File: src/rtl/ifetch_buffer.sv
// Instruction fetch front-end: credit-limited word fetches to a variable-latency memory,
// in-order response buffering with PCs, and redirect flush that drops stale in-flight words.
module ifetch_buffer #(
  parameter int unsigned     XLEN     = 64,
  parameter int unsigned     DEPTH    = 4,
  parameter logic [XLEN-1:0] RESET_PC = '0
) (
  input  logic            clk,
  input  logic            rst,
  output logic            mem_req_valid,
  output logic [XLEN-1:0] mem_req_addr,
  input  logic            mem_req_ready,
  input  logic            mem_rsp_valid,
  input  logic [31:0]     mem_rsp_data,
  input  logic            redirect,
  input  logic [XLEN-1:0] redirect_pc,
  output logic            out_valid,
  output logic [31:0]     out_instr,
  output logic [XLEN-1:0] out_pc,
  input  logic            out_ready
);
  localparam int unsigned     PW      = $clog2(DEPTH);
  localparam int unsigned     CW      = PW + 1;
  localparam logic [CW-1:0]   FULL    = CW'(DEPTH);
  localparam logic [CW:0]     CREDITS = (CW+1)'(DEPTH);
  localparam logic [XLEN-1:0] PC_STEP = XLEN'(4);
  localparam logic [XLEN-1:0] PC_INIT = RESET_PC & ~XLEN'(3);

  logic [XLEN-1:0] fetch_pc_q, fetch_pc_d;
  logic [XLEN-1:0] rsp_pc_q, rsp_pc_d;
  logic [CW-1:0]   outst_q, outst_d;
  logic [CW-1:0]   drop_q, drop_d;
  logic [CW-1:0]   count_q, count_d;
  logic [PW-1:0]   rd_ptr_q, rd_ptr_d;
  logic [PW-1:0]   wr_ptr_q, wr_ptr_d;
  logic [31:0]     out_instr_q, out_instr_d;
  logic [XLEN-1:0] out_pc_q, out_pc_d;

  logic [31:0]     instr_mem [DEPTH];
  logic [XLEN-1:0] pc_mem    [DEPTH];

  logic            req_fire;
  logic            push;
  logic            pop;
  logic [CW-1:0]   count_after_pop;
  logic [XLEN-1:0] redirect_base;

  assign redirect_base = redirect_pc & ~XLEN'(3);

  // Credits cover in-flight and buffered words alike, so every kept response finds a free slot.
  assign mem_req_valid   = rst && !redirect &&
                           (({1'b0, outst_q} + {1'b0, count_q}) < CREDITS);
  assign mem_req_addr    = fetch_pc_q;
  assign req_fire        = mem_req_valid && mem_req_ready;
  assign push            = mem_rsp_valid && !redirect && (drop_q == '0);
  assign out_valid       = (count_q != '0);
  assign pop             = out_valid && out_ready && !redirect;
  assign count_after_pop = count_q - CW'(pop);
  assign out_instr       = out_instr_q;
  assign out_pc          = out_pc_q;

  // NOTE: every variable gets its hold value first so no path through the block infers a latch.
  always_comb begin
    fetch_pc_d  = fetch_pc_q;
    rsp_pc_d    = rsp_pc_q;
    outst_d     = outst_q + CW'(req_fire) - CW'(mem_rsp_valid);
    drop_d      = drop_q;
    count_d     = count_q;
    rd_ptr_d    = rd_ptr_q;
    wr_ptr_d    = wr_ptr_q;
    out_instr_d = out_instr_q;
    out_pc_d    = out_pc_q;

    if (redirect) begin
      fetch_pc_d = redirect_base;
      rsp_pc_d   = redirect_base;
      drop_d     = outst_q - CW'(mem_rsp_valid);
      count_d    = '0;
      rd_ptr_d   = '0;
      wr_ptr_d   = '0;
    end else begin
      if (req_fire) fetch_pc_d = fetch_pc_q + PC_STEP;
      if (mem_rsp_valid && (drop_q != '0)) drop_d = drop_q - CW'(1);
      if (push) begin
        rsp_pc_d = rsp_pc_q + PC_STEP;
        wr_ptr_d = wr_ptr_q + PW'(1);
      end
      if (pop) rd_ptr_d = rd_ptr_q + PW'(1);
      count_d = count_after_pop + CW'(push);

      // The head register bypasses the array when the incoming word becomes the new head.
      if (push && (count_after_pop == '0)) begin
        out_instr_d = mem_rsp_data;
        out_pc_d    = rsp_pc_q;
      end else if (count_d != '0) begin
        out_instr_d = instr_mem[rd_ptr_d];
        out_pc_d    = pc_mem[rd_ptr_d];
      end
    end
  end

  // NOTE: non-blocking assignments make every register sample pre-edge values, independent of order.
  always_ff @(posedge clk or negedge rst) begin
    if (!rst) begin
      fetch_pc_q  <= PC_INIT;
      rsp_pc_q    <= PC_INIT;
      outst_q     <= '0;
      drop_q      <= '0;
      count_q     <= '0;
      rd_ptr_q    <= '0;
      wr_ptr_q    <= '0;
      out_instr_q <= '0;
      out_pc_q    <= '0;
    end else begin
      fetch_pc_q  <= fetch_pc_d;
      rsp_pc_q    <= rsp_pc_d;
      outst_q     <= outst_d;
      drop_q      <= drop_d;
      count_q     <= count_d;
      rd_ptr_q    <= rd_ptr_d;
      wr_ptr_q    <= wr_ptr_d;
      out_instr_q <= out_instr_d;
      out_pc_q    <= out_pc_d;
    end
  end

  // NOTE: the storage array is not reset; count decides which entries are live and the head registers carry the reset value.
  always_ff @(posedge clk) begin
    if (push) begin
      instr_mem[wr_ptr_q] <= mem_rsp_data;
      pc_mem[wr_ptr_q]    <= rsp_pc_q;
    end
  end

  // A kept response arriving at a full buffer means the credit accounting is broken.
  assert property (@(posedge clk) disable iff (!rst) !(push && (count_q == FULL)));

endmodule

File: config.mk
export PLATFORM = asap7
export DESIGN_NAME = ifetch_buffer
export DESIGN_NICKNAME = d
export VERILOG_FILES = /design/src/rtl/ifetch_buffer.sv
export SDC_FILE = /design/constraint.sdc
export NUM_CORES = 1
export LEC_CHECK = 0
export BUFFER_PORTS_ARGS = -buffer_cell BUFx2_ASAP7_75t_R
export CAP_MARGIN = 15
export CORE_UTILIZATION = 55
export CORNER = BC
export CTS_CLUSTER_DIAMETER = 10
export CTS_CLUSTER_SIZE = 10
export DETAILED_ROUTE_END_ITERATION = 10
export MAX_ROUTING_LAYER = M5
export PLACE_DENSITY_LB_ADDON = 0.1
export SYNTH_ARGS = -nofsm -noshare
export SYNTH_HDL_FRONTEND = slang
export SYNTH_SLANG_ARGS = --single-unit
File: constraint.sdc
# times in ps, capacitances in fF
create_clock -name clk -period 250 [get_ports clk]
set_input_delay 37.5 -clock clk [delete_from_list [all_inputs] [get_ports clk]]
set_output_delay 37.5 -clock clk [all_outputs]
set_load 0.5 [all_outputs]
==> results.toml <==
[drt]
final_antenna_net_count = 0
first_iter_violations = 708
viasPerCell = 7.61
wl_um = 11400
firstDrtPassIters = 4
wire_per_inst_um = 2.50
vias = 34746
route.detailed.drc = 0

[sta]
max-slew-margin-rel_pct = 0.384
fin_crit_sh_pct = 106
maxSlewViolCount = 0
fin_crit_ps = 264
fmax_mhz = 3790
hold_violations = 0
fin_hold_ws_ps = 5.87
rsz0062_at_grt = "true"
setup_viol = 93
worst_pin_slew_ps = 319
fin_skew_ps = 6.98
setup_slack_ps = -13.9

[final_layout]
final-instance-count-excl-fill = 4568
final_cell_mix = "541 x BUFx2, 376 x DFFHQNx1, 332 x AO21x1, 329 x AND2x2, 291 x INVx1"
antenna_cells = 0
syn2layout_area_growth_pct = 24.2
final_common_cell = "BUFx2"
fin_nets = 4354
final_layout_size_suffix_gt1_share_pct = 42.5
post-route-cell-area_um2 = 572

[worst_setup_path]
critPathArrivalTime_ps = 320
critPathKind = "flip-flop to flip-flop"
worst_setup_path_start_kind = "flip-flop"
crit_fanout = 8
worstSetupEndpointType = "flip-flop"
required_ps = 306

[global_route]
grt_pass1_wl_um = 17100
grtUsageTotal_pct = 17.7
grt_max_degree = 132
grt_pass1_vias = 32173
overflow = 0

[logic_synthesis]
yosysUniqueCellTypes = 45
yosysWarningCount = 1
syn_avg_cell_area_um2 = 0.136
synth.area.top_cells = "DFFHQNx1 24%, DFFASRHQNx1 19%, NAND2x1 6.5%"
syn_area_um2 = 460
synthFlopType = "DFFHQNx1"
async_flop_share_pct = 38.1
seq_area_frac_synth_pct = 42.9
yosysTopAreaCellShare_pct = 23.8
synth_seq_cells = 607
yosysTopAreaCell = "DFFHQNx1"
syn_inst = 3377

[run_status]
violations = "negative setup slack"
status = "finished, violations left"

[placed_design]
hpwl_um = 7580
io_buffer_count = 257
place_ws_ps = -19.9
place.gp.congestion = 0.627
dp.cells = 4123
placed_area_um2 = 508

[power_and_ir_drop]
total_power_uw = 15100
p_leak_uw = 0.380
ir_drop_mv = 9.37
p_per_area_mw_per_mm2 = 26400

[floorplan]
start_util_pct = 55.6
io_pins = 264
dieArea_um2 = 956
fp.dieH_um = 30.9
die_x_um = 30.9
rows = 106
core-area_um2 = 827

[clock_tree]
clk_pin_slew_ps = 9
clock_path_buffers = 3
h-tree-depth = 3
cts_buffers = 70
cts_tree = "done"
root_buffer = "BUFx8"
clk_latency_ps = 75
cts_sinks = 607

[hold_path]
worst_hold_path_type = "input port to flip-flop"

[run]
maxCapViolations = 0
cells in the mapped netlist, types with 38 or more instances:
cell type and number:
AND2x2 332, NOR2x1 124, OR4x1 142, OA21x2 79, OA211x2 100, AND4x1 38
BUFx2 267, INVx1 293, OR3x1 73, AO21x1 332, AOI21x1 182, OAI21x1 98
DFFASRHQNx1 231, NAND2x1 344, DFFHQNx1 376, OA31x2 95
worst paths after layout:
| check | from | endpoint | slack, ps | cells past startpoint |
|---|---|---|---|---|
| max | drop_q[0] | out_pc[50] | -14 | 10 |
| min | mem_rsp_data[29] | instr_mem[0][29] | 6 | 4 |
| max reg2reg | drop_q[0] | out_pc[50] | -14 | 10 |
| min reg2reg | pc_mem[1][51] | pc_mem[1][51] | 35 | 1 |
| min in group asynchronous | rst | mem_req_addr[3] | 19 | 5 |
| max in group asynchronous | rst | mem_req_addr[52] | 124 | 5 |
state kept, by name (all words and copies together) (netlist names):
name          cells
pc_mem          248
out_pc           62
out_instr        32
instr_mem       128
rsp_pc_q         62
wr_ptr_q          2
mem_req_addr     62
count_q           3
outst_q           3
drop_q            3
rd_ptr_q          2
cell type report:
| cell class | count | area (um^2) |
|---|---|---|
| multi-input combinational | 2176 | 234 |
| tap | 266 | 7.76 |
| fill | 4085 | 255 |
| timing repair buffer | 867 | 82.3 |
| clock inverter | 3 | 0.671 |
| tie | 235 | 10.3 |
| sequential | 607 | 197 |
| clock buffer | 120 | 25.9 |
| inverter | 294 | 12.9 |
worst max-delay path, stage by stage (launching register included):
cell	delay [ps]
DFFASRHQNx1	42
AND4x1	25
BUFx6f	16
OR4x1	12
AND3x1	21
AOI221x1	19
BUFx6f	21
BUFx12f	17
BUFx12f	23
NAND2x2	8
OA31x2	21
routing by layer:
layer	track usage (%)	vias up	wire [um]
M6	-	0	0
M4	2.27	264	1280
M2	33.1	19248	4180
M5	2.68	0	287
M3	28.3	2308	5660
M7	-	-	0
M1	-	12926	-
repair_timing:
item	4_1_cts	5_1_grt
hold buffers	242	0
resized for setup	46	149
gates cloned	5	24
pin swaps	18	56
setup buffers	12	41
setup endpoints to repair	95	161
endpoints found under the hold margin	300	0
metrics by stage:
step	utilization, %	TNS [ps]
final	69.1	-487
after global placement	61.5	-616
after detailed placement	61.5	-808
after CTS	67.3	-181
after floorplan	-	-462
after global routing	69.1	-1027
power by group:
group          switching, uW  internal [uW]
combinational           1970           2800
sequential               714           5220
clock                   1600           2790
total                   4290          10800
cells by family (layout without fill, tap and decap cells):
group,Yosys count,in the layout,synth area share [%]
DFF,607,607,42.9
xor gates and xnor gates,61,61,2.13
adders and majority gates,2,2,0.0729
AOI/OAI and AO/OA,952,952,24.3
buffers and inverters,594,1284,7.73
other,2,235,0.0190
and+or+nand+nor,1159,1161,22.9
(Power assumes the default switching activity.)
